This design was run with a modified .lib file in place of the original IHP SG13G2 PDK's. Gate delays, capacitances and power were changed (see the excerpt below), so these are not the results of the original IHP SG13G2. The PDK's .lef, .gds and wire RC files are unchanged.

==> config.mk <==
export PLATFORM = ihp-sg13g2
export DESIGN_NAME = scan_mux_reg
export DESIGN_NICKNAME = d
export VERILOG_FILES = /design/src/rtl/scan_mux_reg.sv
export SDC_FILE = /design/constraint.sdc
export NUM_CORES = 1
export LEC_CHECK = 0
export BUFFER_PORTS_ARGS = -buffer_cell sg13g2_buf_2
export CAP_MARGIN = 10
export CORE_ASPECT_RATIO = 0.8
export CORE_MARGIN = 20
export CORE_UTILIZATION = 43
export CTS_CLUSTER_SIZE = 4
export DETAILED_ROUTE_END_ITERATION = 8
export GPL_ROUTABILITY_DRIVEN = 0
export LIB_FILES = /design/modified/sg13g2_stdcell_typ_1p20V_25C.lib
export PLACE_DENSITY = 0.78
export SLEW_MARGIN = 0
export SYNTH_ARGS = -nofsm -noshare
export SYNTH_HDL_FRONTEND = slang
export SYNTH_SLANG_ARGS = --single-unit
export TNS_END_PERCENT = 20
==> constraint.sdc <==
create_clock -name clk -period 1.1 [get_ports clk]
set_clock_uncertainty 0.05 [all_clocks]
set_input_delay 0.11 -clock clk [delete_from_list [all_inputs] [get_ports clk]]
set_output_delay 0.11 -clock clk [all_outputs]
set_load 0.005 [all_outputs]
==> src/rtl/scan_mux_reg.sv <==
// scan_mux_reg: registered N:1 channel selector with a latched select,
// a registered output with valid flag, and an auto-scan (round-robin) mode.
// Optional feature macro: CH_MASK_EN adds a per-channel exclusion mask
// (ch_mask) that scan mode skips over and manual mode refuses to sample.
module scan_mux_reg #(
    parameter int WIDTH = 8,
    parameter int N = 8,
    localparam int SEL_W = $clog2(N)
) (
    input  logic               clk,
    input  logic               rst,
    input  logic [N*WIDTH-1:0] data_in,
    input  logic [SEL_W-1:0]   sel_in,
    input  logic               load,
    input  logic               mode,
    input  logic               en,
`ifdef CH_MASK_EN
    input  logic [N-1:0]       ch_mask,
`endif
    output logic [WIDTH-1:0]   dout,
    output logic               dout_valid,
    output logic [SEL_W-1:0]   cur_sel,
    output logic               wrap
);

    typedef enum logic [1:0] {
        IDLE   = 2'd0,
        MANUAL = 2'd1,
        SCAN   = 2'd2
    } state_t;

    localparam logic [SEL_W:0]   N_EXT = (SEL_W + 1)'(N);
    localparam logic [SEL_W-1:0] LAST  = SEL_W'(N - 1);

    state_t           state;
    state_t           next_state;
    logic [WIDTH-1:0] chan [N];
    logic [SEL_W-1:0] eff_raw;
    logic [SEL_W-1:0] eff_sel;
    logic [SEL_W-1:0] samp_sel;
    logic [SEL_W-1:0] sel_nxt;
    logic             take;
    logic             wrap_nxt;

    // Unpack the flat channel bus so the sample can be a plain array index
    for (genvar k = 0; k < N; k++) begin : g_chan
        assign chan[k] = data_in[k*WIDTH +: WIDTH];
    end

    // Effective select: a same-cycle load overrides the latched select;
    // out-of-range indices (only possible for non-power-of-2 N) fold to 0
    always_comb begin
        eff_raw = load ? sel_in : cur_sel;
        eff_sel = ({1'b0, eff_raw} >= N_EXT) ? '0 : eff_raw;
    end

    // Next state follows en/mode directly from every state, so a mode change
    // is acted on in the same cycle it is sampled
    always_comb begin
        next_state = IDLE;
        case (state)
            IDLE, MANUAL, SCAN: begin
                if (en) next_state = mode ? SCAN : MANUAL;
                else    next_state = IDLE;
            end
            default: next_state = IDLE;
        endcase
    end

`ifdef CH_MASK_EN
    logic [SEL_W-1:0] scan_idx;
    logic [SEL_W-1:0] after_idx;
    logic             scan_found;
    logic             scan_pass;
    logic             after_found;
    logic             after_pass;

    // Cyclic search: first unmasked channel at/after eff_sel, then the first
    // unmasked channel strictly after that one; record any N-1 -> 0 crossing
    always_comb begin
        int j;
        j           = 0;
        scan_idx    = eff_sel;
        scan_found  = 1'b0;
        scan_pass   = 1'b0;
        after_idx   = eff_sel;
        after_found = 1'b0;
        after_pass  = 1'b0;
        for (int i = 0; i < N; i++) begin
            j = int'(eff_sel) + i;
            if (!scan_found && !ch_mask[j % N]) begin
                scan_found = 1'b1;
                scan_idx   = SEL_W'(j % N);
                scan_pass  = (j >= N);
            end
        end
        for (int i = 1; i <= N; i++) begin
            j = int'(scan_idx) + i;
            if (!after_found && !ch_mask[j % N]) begin
                after_found = 1'b1;
                after_idx   = SEL_W'(j % N);
                after_pass  = (j >= N);
            end
        end
    end
`endif

    // Decide whether this cycle samples, which channel, and the follow-on select
    always_comb begin
        take     = 1'b0;
        samp_sel = eff_sel;
        sel_nxt  = eff_sel;
        wrap_nxt = 1'b0;
        case (next_state)
            MANUAL: begin
`ifdef CH_MASK_EN
                take = !ch_mask[eff_sel];
                if (&ch_mask) sel_nxt = cur_sel;
`else
                take = 1'b1;
`endif
            end
            SCAN: begin
`ifdef CH_MASK_EN
                if (scan_found) begin
                    take     = 1'b1;
                    samp_sel = scan_idx;
                    sel_nxt  = after_idx;
                    wrap_nxt = scan_pass | after_pass;
                end else begin
                    sel_nxt  = cur_sel;
                end
`else
                take     = 1'b1;
                wrap_nxt = (eff_sel == LAST);
                sel_nxt  = (eff_sel == LAST) ? '0 : eff_sel + SEL_W'(1);
`endif
            end
            default: ;
        endcase
    end

    // Registered outputs and state; reset abandons any scan position
    always_ff @(posedge clk) begin
        if (rst) begin
            state      <= IDLE;
            dout       <= '0;
            dout_valid <= 1'b0;
            cur_sel    <= '0;
            wrap       <= 1'b0;
        end else begin
            state      <= next_state;
            if (take) dout <= chan[samp_sel];
            dout_valid <= take;
            cur_sel    <= sel_nxt;
            wrap       <= wrap_nxt;
        end
    end

endmodule
==> ihp-sg13g2_excerpts/config.mk <==
# Excerpt of ihp-sg13g2/config.mk
# A value set with ?= is a default, which the design's own settings replace.
export DONT_USE_CELLS += \
sg13g2_lgcp_1 \
sg13g2_sighold \
sg13g2_slgcp_1 \
sg13g2_dfrbp_2
export IO_PLACER_V ?= Metal2
export IO_PLACER_H ?= Metal3
export MIN_ROUTING_LAYER    ?= Metal2
export MAX_ROUTING_LAYER    ?= Metal5
==> ihp-sg13g2_excerpts/tech.lef <==
# Excerpt of ihp-sg13g2/lef/sg13g2_tech.lef
LAYER Metal1
  TYPE ROUTING ;
  DIRECTION HORIZONTAL ;
  PITCH 0.42 ;
  WIDTH 0.16 ;
END Metal1
LAYER Metal2
  TYPE ROUTING ;
  DIRECTION VERTICAL ;
  PITCH 0.48 ;
  WIDTH 0.20 ;
END Metal2
LAYER Metal3
  TYPE ROUTING ;
  DIRECTION HORIZONTAL ;
  PITCH 0.42 ;
  WIDTH 0.20 ;
END Metal3
LAYER Metal4
  TYPE ROUTING ;
  DIRECTION VERTICAL ;
  PITCH 0.48 ;
  WIDTH 0.20 ;
END Metal4
LAYER Metal5
  TYPE ROUTING ;
  DIRECTION HORIZONTAL ;
  PITCH 0.42 ;
  WIDTH 0.20 ;
END Metal5
# Excerpt of ihp-sg13g2/lef/sg13g2_stdcell.lef
SITE CoreSite
  CLASS CORE ;
  SIZE 0.48 BY 3.78 ;
END CoreSite
==> ihp-sg13g2_excerpts/setRC.tcl <==
# Excerpt of ihp-sg13g2/setRC.tcl
# Resistance in kohm and capacitance in pF, per um of wire. Final timing uses extracted values instead.
set_layer_rc -layer Metal2 -resistance 2.53519E-03 -capacitance 1.69121E-04
set_layer_rc -layer Metal3 -resistance 1.54329E-03 -capacitance 1.82832E-04
set_layer_rc -layer Metal4 -resistance 6.31424E-04 -capacitance 1.66454E-04
set_layer_rc -layer Metal5 -resistance 6.84051E-04 -capacitance 8.57431E-05
set_wire_rc -signal -resistance 2.07259E-03 -capacitance 1.73072E-04
set_wire_rc -clock -resistance 2.48603E-03 -capacitance 1.44812E-04
==> ihp-sg13g2_excerpts/modified/cells.lib <==
/* modified .lib: these are not the original PDK's values */
/* Excerpt of the modified library that the flow read. Cells: for some kinds of gate, the type with
   the most total area after synthesis (run 1). Some cells of the worst setup path after layout (run
   1) are included. Delay tables are given for some arcs of that path, cut to the rows and columns
   near its slews and loads. Where several tables fit an arc's edges, the slowest sets its delay;
   tables that set no delay on this path are left out. The other tables are samples, cut to their
   first index points. Everything else is left out. */
/* /design/modified/sg13g2_stdcell_typ_1p20V_25C.lib (modified) */
library (sg13g2_stdcell_typ_1p20V_25C) {
  delay_model : table_lookup;
  capacitive_load_unit (1,pf);
  leakage_power_unit : "1pW";
  time_unit : "1ns";
  voltage_unit : "1V";
  input_threshold_pct_fall : 50;
  input_threshold_pct_rise : 50;
  nom_voltage : 1.2;
  output_threshold_pct_fall : 50;
  output_threshold_pct_rise : 50;
  slew_lower_threshold_pct_fall : 20;
  slew_lower_threshold_pct_rise : 20;
  slew_upper_threshold_pct_fall : 80;
  slew_upper_threshold_pct_rise : 80;
  power_lut_template (POWER_7x7ds1) {
    variable_1 : input_transition_time;
    variable_2 : total_output_net_capacitance;
  }
  lu_table_template (TIMING_DELAY_7x7ds1) {
    variable_1 : input_net_transition;
    variable_2 : total_output_net_capacitance;
  }
  power_lut_template (passive_POWER_7x1ds1) {
    variable_1 : input_transition_time;
  }
  cell (sg13g2_a21o_1) {
    area : 12.7008;
    pin (X) {
      direction : "output";
      function : "((A1*A2)+B1)";
      timing () {
        related_pin : "A1";
        timing_sense : positive_unate;
        timing_type : combinational;
        when : "!B1";
        cell_rise (TIMING_DELAY_7x7ds1) {
          index_1 ("0.0966, 0.174, 0.3294");
          index_2 ("0.001, 0.0234, 0.039");
          values ( \
            "0.104979, 0.168713, 0.208306", \
            "0.12786, 0.192605, 0.232229", \
            "0.161563, 0.22754, 0.267341" \
          );
        }
      }
    }
    pin (A1) {
      direction : "input";
      capacitance : 0.0034785;
    }
    pin (A2) {
      direction : "input";
      capacitance : 0.0035934;
    }
    pin (B1) {
      direction : "input";
      capacitance : 0.00336849;
    }
  }
  cell (sg13g2_a221oi_1) {
    area : 14.5152;
    cell_leakage_power : 271.512;
    pin (Y) {
      direction : "output";
      function : "!((A1*A2)+(B1*B2)+C1)";
      internal_power () {
        related_pin : "C1";
        rise_power (POWER_7x7ds1) {
          index_1 ("0.0186, 0.0966");
          index_2 ("0.001, 0.0234, 0.039");
          values ( \
            "0.00603257, 0.00653837, 0.00654005", \
            "0.00580064, 0.00615152, 0.0062075" \
          );
        }
      }
    }
    pin (A1) {
      direction : "input";
      capacitance : 0.00379718;
    }
    pin (A2) {
      direction : "input";
      capacitance : 0.00384316;
    }
    pin (B1) {
      direction : "input";
      capacitance : 0.0037434;
    }
    pin (B2) {
      direction : "input";
      capacitance : 0.00386636;
    }
    pin (C1) {
      direction : "input";
      capacitance : 0.00365555;
    }
  }
  cell (sg13g2_and4_1) {
    area : 14.5152;
    cell_leakage_power : 249.131;
    pin (X) {
      direction : "output";
      function : "(A*B*C*D)";
      timing () {
        related_pin : "C";
        timing_sense : positive_unate;
        timing_type : combinational;
        cell_fall (TIMING_DELAY_7x7ds1) {
          index_1 ("0.0186, 0.0966, 0.174");
          index_2 ("0.001, 0.0234");
          values ( \
            "0.0810156, 0.146075", \
            "0.12401, 0.189924", \
            "0.15366, 0.221312" \
          );
        }
      }
    }
    pin (A) {
      direction : "input";
      capacitance : 0.00329398;
    }
    pin (B) {
      direction : "input";
      capacitance : 0.00346915;
    }
    pin (C) {
      direction : "input";
      capacitance : 0.00346275;
    }
    pin (D) {
      direction : "input";
      capacitance : 0.00347382;
    }
  }
  cell (sg13g2_buf_1) {
    area : 7.2576;
    pin (X) {
      direction : "output";
      function : "A";
      timing () {
        related_pin : "A";
        timing_sense : positive_unate;
        timing_type : combinational;
        cell_fall (TIMING_DELAY_7x7ds1) {
          index_1 ("0.0186, 0.0966");
          index_2 ("0.039, 0.0648, 0.108");
          values ( \
            "0.11993, 0.168141, 0.248763", \
            "0.148751, 0.197001, 0.277633" \
          );
        }
      }
    }
    pin (A) {
      direction : "input";
      capacitance : 0.00248973;
    }
  }
  cell (sg13g2_buf_8) {
    area : 23.5872;
    cell_leakage_power : 1433.87;
    pin (X) {
      direction : "output";
      function : "A";
    }
    pin (A) {
      direction : "input";
      capacitance : 0.00942236;
    }
  }
  cell (sg13g2_dfrbpq_1) {
    area : 48.9888;
    cell_leakage_power : 995.506;
    pin (Q) {
      direction : "output";
      function : "IQ";
    }
    pin (CLK) {
      direction : "input";
      capacitance : 0.00265889;
      internal_power () {
        rise_power (passive_POWER_7x1ds1) {
          index_1 ("0.0186, 0.0966");
          values ( \
            "0.0133666, 0.0128992" \
          );
        }
      }
    }
    pin (D) {
      direction : "input";
      capacitance : 0.00136284;
    }
    pin (RESET_B) {
      direction : "input";
      capacitance : 0.00488319;
    }
    ff (IQ,IQN) {
      clear : "RESET_B'";
      clocked_on : "CLK";
      next_state : "D";
    }
  }
  cell (sg13g2_dfrbpq_2) {
    area : 50.8032;
    pin (Q) {
      direction : "output";
      function : "IQ";
      timing () {
        related_pin : "CLK";
        timing_sense : non_unate;
        timing_type : rising_edge;
        cell_rise (TIMING_DELAY_7x7ds1) {
          index_1 ("0.0186, 0.0966");
          index_2 ("0.001, 0.0468");
          values ( \
            "0.149056, 0.212928", \
            "0.182475, 0.246339" \
          );
        }
      }
    }
    pin (CLK) {
      direction : "input";
      capacitance : 0.0026679;
    }
    pin (D) {
      direction : "input";
      capacitance : 0.00136635;
    }
    pin (RESET_B) {
      direction : "input";
      capacitance : 0.00492549;
    }
    ff (IQ,IQN) {
      clear : "RESET_B'";
      clocked_on : "CLK";
      next_state : "D";
    }
  }
  cell (sg13g2_inv_1) {
    area : 5.4432;
    cell_leakage_power : 81.2741;
    pin (Y) {
      direction : "output";
      function : "!(A)";
    }
    pin (A) {
      direction : "input";
      capacitance : 0.00301082;
    }
  }
  cell (sg13g2_inv_2) {
    area : 7.2576;
    pin (Y) {
      direction : "output";
      function : "!(A)";
      timing () {
        related_pin : "A";
        timing_sense : negative_unate;
        timing_type : combinational;
        cell_fall (TIMING_DELAY_7x7ds1) {
          index_1 ("0.0186, 0.0966");
          index_2 ("0.001, 0.0468");
          values ( \
            "0.0214555, 0.088867", \
            "0.0424304, 0.145389" \
          );
        }
      }
    }
    pin (A) {
      direction : "input";
      capacitance : 0.00595862;
    }
  }
  cell (sg13g2_mux2_1) {
    area : 18.144;
    cell_leakage_power : 396.606;
    pin (X) {
      direction : "output";
      function : "(!S*A0)+(S*A1)";
      timing () {
        related_pin : "A0";
        timing_sense : positive_unate;
        timing_type : combinational;
        cell_rise (TIMING_DELAY_7x7ds1) {
          index_1 ("0.0186, 0.0966, 0.174");
          index_2 ("0.001, 0.0234, 0.039");
          values ( \
            "0.099536, 0.188509, 0.244435", \
            "0.144279, 0.233672, 0.289719", \
            "0.174726, 0.265244, 0.321472" \
          );
        }
      }
    }
    pin (A0) {
      direction : "input";
      capacitance : 0.00294738;
    }
    pin (A1) {
      direction : "input";
      capacitance : 0.00305769;
    }
    pin (S) {
      direction : "input";
      capacitance : 0.00535333;
    }
  }
  cell (sg13g2_nand2_1) {
    area : 7.2576;
    cell_leakage_power : 174.678;
    pin (Y) {
      direction : "output";
      function : "!(A*B)";
    }
    pin (A) {
      direction : "input";
      capacitance : 0.00268391;
    }
    pin (B) {
      direction : "input";
      capacitance : 0.00276965;
    }
  }
  cell (sg13g2_nand4_1) {
    area : 10.8864;
    pin (Y) {
      direction : "output";
      function : "!(A*B*C*D)";
      timing () {
        related_pin : "B";
        timing_sense : negative_unate;
        timing_type : combinational;
        cell_fall (TIMING_DELAY_7x7ds1) {
          index_1 ("0.0186, 0.0966");
          index_2 ("0.001, 0.0234, 0.039");
          values ( \
            "0.061252, 0.21431, 0.319518", \
            "0.0835099, 0.241853, 0.347577" \
          );
        }
      }
    }
    pin (A) {
      direction : "input";
      capacitance : 0.00267006;
    }
    pin (B) {
      direction : "input";
      capacitance : 0.00279962;
    }
    pin (C) {
      direction : "input";
      capacitance : 0.00281704;
    }
    pin (D) {
      direction : "input";
      capacitance : 0.00278939;
    }
  }
  cell (sg13g2_nor2b_1) {
    area : 9.072;
    cell_leakage_power : 181.059;
    pin (Y) {
      direction : "output";
      function : "!(A+!B_N)";
      timing () {
        related_pin : "A";
        timing_sense : negative_unate;
        timing_type : combinational;
        cell_rise (TIMING_DELAY_7x7ds1) {
          index_1 ("0.0186, 0.0966");
          index_2 ("0.001, 0.0234");
          values ( \
            "0.0310834, 0.147917", \
            "0.0512636, 0.178957" \
          );
        }
      }
    }
    pin (A) {
      direction : "input";
      capacitance : 0.00350818;
    }
    pin (B_N) {
      direction : "input";
      capacitance : 0.00271912;
    }
  }
  cell (sg13g2_o21ai_1) {
    area : 9.072;
    cell_leakage_power : 222.886;
    pin (Y) {
      direction : "output";
      function : "!((A1+A2)*B1)";
      timing () {
        related_pin : "A1";
        timing_sense : negative_unate;
        timing_type : combinational;
        cell_rise (TIMING_DELAY_7x7ds1) {
          index_1 ("0.0966, 0.174");
          index_2 ("0.001, 0.0234, 0.039");
          values ( \
            "0.139209, 0.373807, 0.530961", \
            "0.166271, 0.414297, 0.572027" \
          );
        }
      }
      internal_power () {
        related_pin : "B1";
        rise_power (POWER_7x7ds1) {
          index_1 ("0.0186, 0.0966");
          index_2 ("0.001, 0.0234");
          values ( \
            "0.00312431, 0.00407176", \
            "0.00284137, 0.00363633" \
          );
        }
      }
    }
    pin (A1) {
      direction : "input";
      capacitance : 0.00377614;
    }
    pin (A2) {
      direction : "input";
      capacitance : 0.00374147;
    }
    pin (B1) {
      direction : "input";
      capacitance : 0.00359479;
    }
  }
  cell (sg13g2_or2_1) {
    area : 9.072;
    cell_leakage_power : 127.533;
    pin (X) {
      direction : "output";
      function : "(A+B)";
      timing () {
        related_pin : "A";
        timing_sense : positive_unate;
        timing_type : combinational;
        cell_rise (TIMING_DELAY_7x7ds1) {
          index_1 ("0.0186, 0.0966, 0.174");
          index_2 ("0.001, 0.0234, 0.039");
          values ( \
            "0.082859, 0.179841, 0.243688", \
            "0.13749, 0.235241, 0.299166", \
            "0.172721, 0.27175, 0.335614" \
          );
        }
      }
    }
    pin (A) {
      direction : "input";
      capacitance : 0.00224656;
    }
    pin (B) {
      direction : "input";
      capacitance : 0.00209038;
    }
  }
  cell (sg13g2_tiehi) {
    area : 7.2576;
    cell_leakage_power : 65.6147;
    pin (L_HI) {
      direction : "output";
      function : "1";
    }
  }
  cell (sg13g2_xnor2_1) {
    area : 14.5152;
    cell_leakage_power : 290.203;
    pin (Y) {
      direction : "output";
      function : "!(A^B)";
      timing () {
        related_pin : "A";
        timing_sense : non_unate;
        timing_type : combinational;
        cell_rise (TIMING_DELAY_7x7ds1) {
          index_1 ("0.0186, 0.0966, 0.174");
          index_2 ("0.001, 0.0234");
          values ( \
            "0.069627, 0.238611", \
            "0.10488, 0.279786", \
            "0.12678, 0.31535" \
          );
        }
      }
    }
    pin (A) {
      direction : "input";
      capacitance : 0.00725211;
    }
    pin (B) {
      direction : "input";
      capacitance : 0.00656392;
    }
  }
}
The following results are with the modified .lib, not the original.
[The excerpt's cells in the synthesized netlist (run 1)]
Cells by type
  dfrbpq_1: number 15, total area 734.8 sq um
  o21ai_1: number 34, total area 308.4 sq um
  a221oi_1: number 16, total area 232.2 sq um
  a21o_1: number 10, total area 127.0 sq um
  nand2_1: number 16, total area 116.1 sq um
  nand4_1: number 9, total area 98.0 sq um
  nor2b_1: number 10, total area 90.7 sq um
  mux2_1: number 4, total area 72.6 sq um
  or2_1: number 8, total area 72.6 sq um
  buf_8: number 3, total area 70.8 sq um
  and4_1: number 4, total area 58.1 sq um
  inv_1: number 7, total area 38.1 sq um
  buf_1: number 2, total area 14.5 sq um
  xnor2_1: number 1, total area 14.5 sq um
  inv_2: number 1, total area 7.3 sq um
  tiehi: number 1, total area 7.3 sq um
  other types (14): number 54, total area 522.2 sq um
  total: number 195, total area 2585.2 sq um

[Worst setup path after layout (run 1), arc by arc]
With extracted wires. A load is pins plus wire; the timer also models wire resistance, so a delay can differ from the table's value at that load.
Launch
  path type: register to register
  clock arrival at the launching flip-flop: 0.1569 ns
Arcs
  dfrbpq_2: timing arc CLK to Q, edge in and out rise to rise, wire delay to the input 0.0000 ns, input slew 0.0325 ns, fanout 4, output load 0.0194 pF, cell delay 0.1806 ns, arrival at the output 0.3375 ns
  inv_2: timing arc A to Y, edge in and out rise to fall, wire delay to the input 0.0002 ns, input slew 0.0461 ns, fanout 2, output load 0.0071 pF, cell delay 0.0394 ns, arrival at the output 0.3771 ns
  buf_1: timing arc A to X, edge in and out fall to fall, wire delay to the input 0.0000 ns, input slew 0.0261 ns, fanout 8, output load 0.0442 pF, cell delay 0.1320 ns, arrival at the output 0.5092 ns
  o21ai_1: timing arc A1 to Y, edge in and out fall to rise, wire delay to the input 0.0003 ns, input slew 0.1188 ns, fanout 1, output load 0.0093 pF, cell delay 0.2349 ns, arrival at the output 0.7444 ns
  a21o_1: timing arc A1 to X, edge in and out rise to rise, wire delay to the input 0.0001 ns, input slew 0.1872 ns, fanout 1, output load 0.0072 pF, cell delay 0.1487 ns, arrival at the output 0.8932 ns
  nand4_1: timing arc B to Y, edge in and out rise to fall, wire delay to the input 0.0001 ns, input slew 0.0420 ns, fanout 1, output load 0.0056 pF, cell delay 0.0999 ns, arrival at the output 0.9932 ns
  and4_1: timing arc C to X, edge in and out fall to fall, wire delay to the input 0.0001 ns, input slew 0.0926 ns, fanout 1, output load 0.0017 pF, cell delay 0.1238 ns, arrival at the output 1.1170 ns
End of the path
  arrival time: 1.1170 ns
  required time: 1.1021 ns
  path slack: -0.0149 ns

The following results are with the modified .lib, not the original.
==> impl_metrics.ini, run 1 <==
[status]
outcome = complete, but fails checks
violations = negative setup slack

[setup_path]
rr_worst_depth = 6
start_kind = flop
cp_max_fo = 8
r2r-end = dout[5]
r2r_start = cur_sel[0]
crit_type = reg -> reg
reg2reg_slack_ns = -0.01
cp_data_arrival_time_ns = 1.12
crit_path_end_kind = flop
critPathRequiredTime_ns = 1.10

[synthesis]
synth-xor-area-share_pct = 0.561
ys.flop_type = dfrbpq_1
yosys.cell_count.top_type = o21ai_1
synthTopCellsByArea = dfrbpq_1 28%, o21ai_1 12%, a221oi_1 9.0%, a21o_1 4.9%, nand2_1 4.5%
yosys.area_share.simple_pct = 27.0
synthTopCellsByCount = 34 x o21ai_1, 16 x a221oi_1, 16 x nand2_1, 15 x dfrbpq_1
synth_compound_area_share_pct = 32.7
synthDistinctLibCells = 30
synth_comb_area_leader = compound AO/OA/AOI/OAI gates
muxShareOfSynthArea_pct = 3.58
ys_warn_count = 1
yosysSeqAreaShare_pct = 28.4
synth_seq_cells = 15
synth_top_area_share_pct = 28.4
netlist_instances = 195
syn-mean-instance-area_um2 = 13.3
yosys.area.top_type = dfrbpq_1
syn-cell-area_um2 = 2590

[sta]
period_share_pct = 101
period_minus_slack_ns = 1.11
rsz0062_at_grt = true
setup_viol = 1
tns_ns = -0.0149
timing.final.ws_setup_ns = -0.0149
timing.hold.ws_ns = 0.0336
worstMarginPinSlew_ns = 0.202
fmax_ghz = 0.897
max-slew-margin-rel_pct = 92.0
hold_violations = 0
drv_fanout = 0
maxSlewViolCount = 0

[global_route]
grt_pass1_vias = 1921
grt_max_degree = 9
grt_pass1_wl_mm = 12.4
grt_overflow_total = 0
grt.total_usage_pct = 8.03
antenna_found_initial = 0

[floorplanning]
die_h_um = 109
taps = 0
rows = 17
die_w_um = 127
die_area_um2 = 13900
coreArea_um2 = 5550
ios = 85
start_util_pct = 46.6

[pwr]
switching_share_pct = 21.8
power_density_nw_per_um2 = 488
clockPowerShare_pct = 18.5
peakVddDrop_mv = 6.00
intPower_w = 0.00146
p_sw_w = 0.000407
combinationalPowerShare_pct = 29.2
totalPowerFinal_w = 0.00187
p_seq_share_pct = 52.3
p_leak_nw = 188

[finish]
multiInputGateArea_um2 = 1650
register_area_um2 = 738
nNetsFinal = 406
drive_gt1_share_pct = 33.9
diodes = 0
area_growth_pct = 47.9
fillCellCount = 312

[detailed_routing]
vias = 1815
wl_metal3_mm = 3.77
wl_per_cell_um = 24.7
drt_iter0_drc = 104
metal2_length_mm = 4.25
drc = 0
routed_wirelength_mm = 8.23
drtPass1Iterations = 4
wl_metal4_um = 209
routed_via_density = 5.45
ant_nets = 0

[clocking]
cts_max_level = 2
clk_latency_ns = 0.16
clk_pin_slew_worst_paths_ns = 0.03
cts_buffers = 5
cts_buffer_depth = 2
cts-hold-fix-buffers = 0
cts_tree = done
numClockSinks = 15
cts-root-buf = buf_4

[worst_hold_path]
min_path_cells = 2
hold_start = mode
worstHoldPathType = in -> reg
holdPathEnd = state[0]

[placed_design]
numPortBuffers = 84
hpwlAfterDp_mm = 6.96

[job]
drv_cap = 0
[registers in the layout (all words and copies together), names as in the netlist]
| name | flops |
|---|---|
| wrap | 1 |
| state | 2 |
| dout_valid | 1 |
| dout | 8 |
| cur_sel | 3 |
[power by group through the flow]
stage,Sequential (W),Clock (W),Combinational [W]
2_1_floorplan,0.000977,0,0.000307
3_3_place_gp,0.000980,0,0.000516
3_5_place_dp,0.000981,0,0.000521
4_1_cts,0.000973,0.000350,0.000523
5_1_grt,0.000978,0.000373,0.000592
6_report,0.000976,0.000345,0.000545
[layout by cell type (no fill, tap or decap), types with 3 or more instances in the layout]
cell       n
buf_1     30
nand3_1    5
nand2_1   16
mux2_1     4
a21oi_1   10
tiehi     15
nor2_1     8
a21o_1    10
and2_1     3
dfrbpq_1  13
buf_4      8
a22oi_1    8
inv_1      7
buf_2     94
buf_8      4
nand2b_1   4
nor2b_1   10
o21ai_1   34
and4_1     4
a221oi_1  16
or2_1      8
nand4_1    9
[through the flow]
| step | cells | util, % | setup slack, ns | instance area, um^2 |
|---|---|---|---|---|
| 2_1_floorplan | 209 | - | 0.0236 | 2690 |
| 3_5_place_dp | 318 | 65.7 | -0.0657 | 3650 |
| 6_report | 333 | 68.9 | -0.0149 | 3820 |
| 4_1_cts | 324 | 67.1 | 0.00428 | 3730 |
| 5_1_grt | 333 | 68.9 | -0.0428 | 3820 |
| 3_3_place_gp | 318 | 65.7 | -0.0101 | 3650 |
[logic make-up (layout without fill, tap and decap cells)]
family	count (synthesis)	after routing
compound gates	78	78
xor+xnor	1	1
buf+inv	20	144
flops	15	15
mux	5	5
other cells	1	15
simple gates	75	75
[layer usage]
metal | vias to the layer above | GRT usage [%] | share of wire, %
Metal5 | - | 0 | 0
Metal4 | 0 | 0.301 | 2.5
Metal3 | 38 | 12.8 | 46
Metal2 | 768 | 19.8 | 52
Metal1 | 1009 | - | -
[cell type report]
class                           count  share of cell area, %
Tie cell                           15                   2.85
Sequential cell                    15                   19.3
Timing Repair Buffer              130                   31.4
Inverter                            8                   1.19
Clock buffer                        6                   2.14
Multi-Input combinational cell    159                   43.1
[worst max-delay path, stage by stage (launching register included)]
cell and delay, ns:
dfrbpq_2 0.18, inv_2 0.04, buf_1 0.13, o21ai_1 0.23, a21o_1 0.15, nand4_1 0.10
and4_1 0.12
[what timing repair did]
item                                    4_1_cts  5_1_grt
setup buffers                                 0        9
endpoints found under the setup margin        2        8
pin swaps                                     2        8
resized for setup                             0        7
[how the worst max path moves through the flow]
stage                     depth (start not counted)        from  endpoint
after floorplan                                   7  cur_sel[0]   dout[2]
after global placement                            9        load   dout[7]
after detailed placement                          9        load   dout[6]
after CTS                                         6  cur_sel[0]   dout[6]
after global routing                              6  cur_sel[0]   dout[5]
final                                             6  cur_sel[0]   dout[5]
Power figures use the tool's default switching activity.
==> inputs of run 2 (changes only) <==
Settings changed: ABC_AREA from default to 1.
The following results are with the modified .lib, not the original.
==> run 2 against run 1 <==
Net effect:
- synthesized cell count rose by 13%
- non-clock buffer count fell by 19
- critical path depth rose by 3
- the flow now finishes without violations
- register-to-register slack improved by 0.11 ns
- final area fell by 5.9%
- critical path type unchanged
- hold slack improved by 0.0055 ns
- routed wire length fell by 11%
- first-iteration DRC count fell by 36%
- synthesized area rose by 0.42%
- setup slack improved by 0.11 ns
- sequential cell count did not move
==> impl_metrics.ini, run 2 <==
[finish]
drive_gt1_share_pct = 33.4
regMostFlops = dout
area_growth_pct = 38.5
mostFrequentLayoutCells = 88 x buf_2, 50 x nand2_1, 46 x nand3_1
diodes = 0
fin_area_um2 = 3600
reg_top3 = dout x8, cur_sel x3, state x2
postLayoutCoreUtil_pct = 64.8
layout.cells.most_common = buf_2
nNetsFinal = 414
largest_reg_flops = 8

[synthesis]
yosys.cell_count.top_type = nand2_1
synth_top_area_share_pct = 28.3
ys.flop_type = dfrbpq_1
syn-cell-area_um2 = 2600
synth_compound_area_share_pct = 4.75
synthTopCellsByCount = 50 x nand2_1, 46 x nand3_1, 30 x nand2b_1, 15 x dfrbpq_1
ys_warn_count = 1
yosys.area.top_type = dfrbpq_1
muxShareOfSynthArea_pct = 0
synthTopCellsByArea = dfrbpq_1 28%, nand3_1 16%, nand2_1 14%, nand2b_1 10%, nor2b_1 4.9%
synthDistinctLibCells = 21
netlist_instances = 221
yosys.area_share.simple_pct = 57.1
yosysSeqAreaShare_pct = 28.3
synth_comb_area_leader = simple AND/OR/NAND/NOR gates
synth-xor-area-share_pct = 0
synth_seq_cells = 15
syn-mean-instance-area_um2 = 11.7

[setup_path]
crit_top_cell = nand3_1
cp_max_fo = 8
cpMaxStageDelayCell = dfrbpq_1
crit_type = reg -> reg
worst-path-buf-inv = 2
critPathRequiredTime_ns = 1.09
crit_chain = nand2b_2, nand2_2, buf_8, buf_1, nand2b_1, nand3_1, nand2_1, nand3_1, a21oi_1
crit_family = simple AND/OR/NAND/NOR gates
reg2reg_slack_ns = 0.1
start_kind = flop
slowest_delay_ns = 0.19
crit_path_end_kind = flop
cp_data_arrival_time_ns = 0.99

[detailed_routing]
drt_iter0_drc = 67
ant_nets = 0
wl_metal4_um = 98
vias = 1676
wl_metal3_mm = 3.53
drc = 0
metal2_length_mm = 3.67
wl_per_cell_um = 21.4
routed_wirelength_mm = 7.30
drtPass1Iterations = 4
routed_via_density = 4.91

[sta]
period_share_pct = 91.3
maxSlewViolCount = 0
timing.hold.ws_ns = 0.0392
hold_violations = 0
worstMarginPinSlew_ns = 0.162
period_minus_slack_ns = 1.00
fmax_ghz = 0.996
setup_viol = 0
tns_ns = 0
drv_fanout = 0
max-slew-margin-rel_pct = 93.5

[clocking]
clk_latency_ns = 0.15
post-cts-setup-buffers = 0
numClockSinks = 15
cts_tree = done
cts_resized = 0
cts-root-buf = buf_4
cts-hold-fix-buffers = 0
cts_buffer_depth = 2
cts_buffers = 5
cts_max_level = 2
clk_pin_slew_worst_paths_ns = 0.03

[pwr]
p_seq_share_pct = 55.2
p_sw_w = 0.000348
power_density_nw_per_um2 = 485
peakVddDrop_mv = 4.06
intPower_w = 0.00140
combinationalPowerShare_pct = 26.4
switching_share_pct = 19.9
clockPowerShare_pct = 18.3
p_leak_nw = 199

[placed_design]
numPortBuffers = 84
hpwlAfterDp_mm = 6.38
place_area_um2 = 3490

[floorplanning]
start_util_pct = 46.8
die_area_um2 = 13900
coreArea_um2 = 5550
ios = 85
die_h_um = 110
rows = 17
die_w_um = 127
taps = 0

[global_route]
grt_max_degree = 9
antenna_found_initial = 0
grt_pass1_wl_mm = 11.4
grt_overflow_total = 0
grt_pass1_vias = 1769
grt.total_usage_pct = 7.38

[job]
drv_cap = 0

[worst_hold_path]
worstHoldPathType = in -> reg

[status]
outcome = complete, no violations
-- run 2: kinds of logic (layout without fill, tap and decap cells) --
| family | Yosys count | count (layout) |
|---|---|---|
| and+or+nand+nor | 172 | 172 |
| buffers and inverters | 20 | 126 |
| DFF | 15 | 15 |
| AOI/OAI and AO/OA | 13 | 13 |
| other | 1 | 15 |
-- run 2: worst register-to-register path, stage by stage (launching register included) --
cell	delay [ns]
dfrbpq_1	0.19
nand2b_2	0.09
nand2_2	0.09
buf_8	0.10
buf_1	0.08
nand2b_1	0.04
nand3_1	0.06
nand2_1	0.04
nand3_1	0.08
a21oi_1	0.07
-- run 2: final cells by class --
class / count / area [um^2]
tie: 15 / 109
timing repair buffer: 111 / 996
multi-input combinational: 185 / 1610
fill: 337 / 1960
clock buffer: 6 / 81.6
inverter: 9 / 68.9
sequential: 15 / 735
-- run 2: power groups by stage --
stage / registers, W / clock network, W / logic [W]
finish: 0.000964 / 0.000320 / 0.000461
CTS: 0.000964 / 0.000328 / 0.000458
detailed placement: 0.000971 / 0 / 0.000456
floorplan: 0.000969 / 0 / 0.000288
global placement: 0.000970 / 0 / 0.000450
global route: 0.000965 / 0.000346 / 0.000515
-- run 2: worst paths after layout --
kind,to,depth (start not counted),from
hold / removal,state[0],2,mode
setup reg to reg,dout[2],9,cur_sel[0]
setup / recovery,dout[2],9,cur_sel[0]
hold reg to reg,dout[2],2,dout[2]
-- run 2: layer usage --
| metal | part of all wire, % | up-vias | GRT usage [%] |
|---|---|---|---|
| Metal5 | 0 | - | 0 |
| Metal4 | 1.3 | 0 | 0 |
| Metal3 | 48 | 23 | 12.8 |
| Metal2 | 50 | 706 | 17.2 |
| Metal1 | - | 947 | - |
-- run 2: through the flow --
stage	power, W	worst slack (ns)	instances
floorplan	0.00126	0.278	235
global placement	0.00142	0.101	332
CTS	0.00175	0.0837	338
finish	0.00175	0.0956	341
global route	0.00183	-0.00738	341
detailed placement	0.00143	0.0778	332
==> inputs of run 3 (changes only) <==
Settings changed: BUFFER_PORTS_ARGS -buffer_cell sg13g2_buf_2 to default, CORE_UTILIZATION 43 to 48, DONT_BUFFER_PORTS from default to 1, PLACE_DENSITY 0.78 to 0.66.
The following results are with the modified .lib, not the original.
==> run 3 against run 2 <==
Net effect:
- combinational power shrank 28%
- fmax about the same
- clock power grew 3%
- utilization fell by 8.2 points
- critical path type unchanged
- via count is 15% lower
- power fell by 6.6%
==> impl_metrics.ini, run 3 (synthesized netlist as in run 2, its figures left out) <==
[status]
outcome = complete, no violations

[floorplanning]
rows = 16
die_w_um = 122
die_area_um2 = 12900
start_util_pct = 52.6
coreArea_um2 = 4940
taps = 0
die_h_um = 106
ios = 85

[setup_path]
rr_worst_depth = 10
cp_data_arrival_time_ns = 1.00
cp_max_fo = 7
cpMaxStageDelayCell = dfrbpq_1
crit_path_end_kind = flop
crit_type = reg -> reg
start_kind = flop
slowest_delay_ns = 0.18
crit_top_cell = nand2_1
critPathRequiredTime_ns = 1.09
crit_chain = nand2_2, nand2_2, buf_1, nor2_2, nand2_1, nand2_1, nor2_1, nor2_1, nand2_1, a21oi_1

[detailed_routing]
dr.max_layer_used = Metal4
routed_via_density = 5.64
wl_per_cell_um = 27.4
drtPass1Iterations = 4
vias = 1427
ant_nets = 0
wl_metal3_mm = 3.22
wl_metal4_um = 227
drc = 0
drt_iter0_drc = 68
routed_wirelength_mm = 6.94
metal2_length_mm = 3.49

[finish]
fillCellCount = 319
mostFrequentLayoutCells = 50 x nand2_1, 46 x nand3_1, 30 x nand2b_1
multiInputGateArea_um2 = 1610
register_area_um2 = 735
largest_reg_flops = 8
diodes = 0
layout.cells.most_common = nand2_1
nNetsFinal = 326
drive_gt1_share_pct = 11.1
area_growth_pct = 7.48
regMostFlops = dout
reg_top3 = dout x8, cur_sel x3, state x2

[sta]
rsz0062_at_grt = false
drv_fanout = 0
hold_violations = 0
tns_ns = 0
fmax_ghz = 0.995
maxSlewViolCount = 0
setup_viol = 0
period_minus_slack_ns = 1.00
max-slew-margin-rel_pct = 93.5
worstMarginPinSlew_ns = 0.164
period_share_pct = 91.4

[placed_design]
hpwlAfterDp_mm = 5.96
numPortBuffers = 0

[global_route]
grt.total_usage_pct = 7.65
antenna_found_initial = 0
grt_pass1_wl_mm = 10.4
grt_pass1_vias = 1459
grt_max_degree = 14
grt_overflow_total = 0

[clocking]
numClockSinks = 15
post-cts-setup-buffers = 0
cts_buffers = 5
clk_pin_slew_worst_paths_ns = 0.03
cts_tree = done
cts-root-buf = buf_4
cts_max_level = 2
cts_buffer_depth = 2
clk_latency_ns = 0.15

[pwr]
power_density_nw_per_um2 = 584
peakVddDrop_mv = 3.71
totalPowerFinal_w = 0.00163
p_leak_nw = 185

[worst_hold_path]
worstHoldPathType = in -> reg
min_path_cells = 2

[job]
drv_cap = 0
-- run 3: cell count changes in the layout (fill, tap and decap cells not counted) --
cell	previous run	this run
buf_1	22	18
dlygate4sd3_1	0	2
buf_8	2	0
buf_2	88	4
-- run 3: critical path, delay by kind of cell (launching register included) --
kind | cells | cell delay, ns
simple gates | 8 | 0.46
flops | 1 | 0.18
buf+inv | 1 | 0.16
compound gates | 1 | 0.05
-- run 3: path summary, 6_finish.rpt --
check | from | to | slack (ns)
setup / recovery | cur_sel[0] | dout[6] | 0.1
hold / removal | mode | cur_sel[0] | 0.04
setup reg to reg | cur_sel[0] | dout[6] | 0.1
hold reg to reg | dout[7] | dout[7] | 0.24
-- run 3: cell type report --
| type | count | area share [%] |
|---|---|---|
| multi-input cells | 185 | 57.5 |
| inverters | 9 | 2.47 |
| clock buffers | 6 | 2.93 |
| repair buffers | 23 | 6.83 |
| flip-flops and latches | 15 | 26.3 |
| tie cells | 15 | 3.90 |
-- run 3: power breakdown --
group / total [W] / internal, W / switching, W
clock: 0.000331 / 0.000199 / 0.000133
combinational: 0.000330 / 0.000151 / 0.000179
sequential: 0.000968 / 0.000950 / 0.0000181
-- run 3: what timing repair did --
| action | 4_1_cts | 5_1_grt |
|---|---|---|
| hold endpoints to repair | 13 | 0 |
| resized for setup | 0 | 2 |
| hold buffers | 2 | 0 |
| endpoints found under the setup margin | 0 | 6 |
-- run 3: through the flow --
stage,utilization [%],std cells,hold slack [ns],area (um^2),worst slack (ns)
final,56.5,253,0.0435,2790,0.0951
after global routing,56.5,253,0.0335,2790,0.00275
after CTS,56.2,251,0.0393,2770,0.0460
after detailed placement,53.9,243,0.120,2660,0.0640
after global placement,53.7,242,0.115,2650,0.133
after floorplan,-,235,0.111,2700,0.278
-- run 3: metal layers --
metal | up-vias | track usage (%)
Metal5 | - | 0
Metal1 | 772 | -
Metal2 | 621 | 18.5
Metal4 | 0 | 0.407
Metal3 | 34 | 12.4
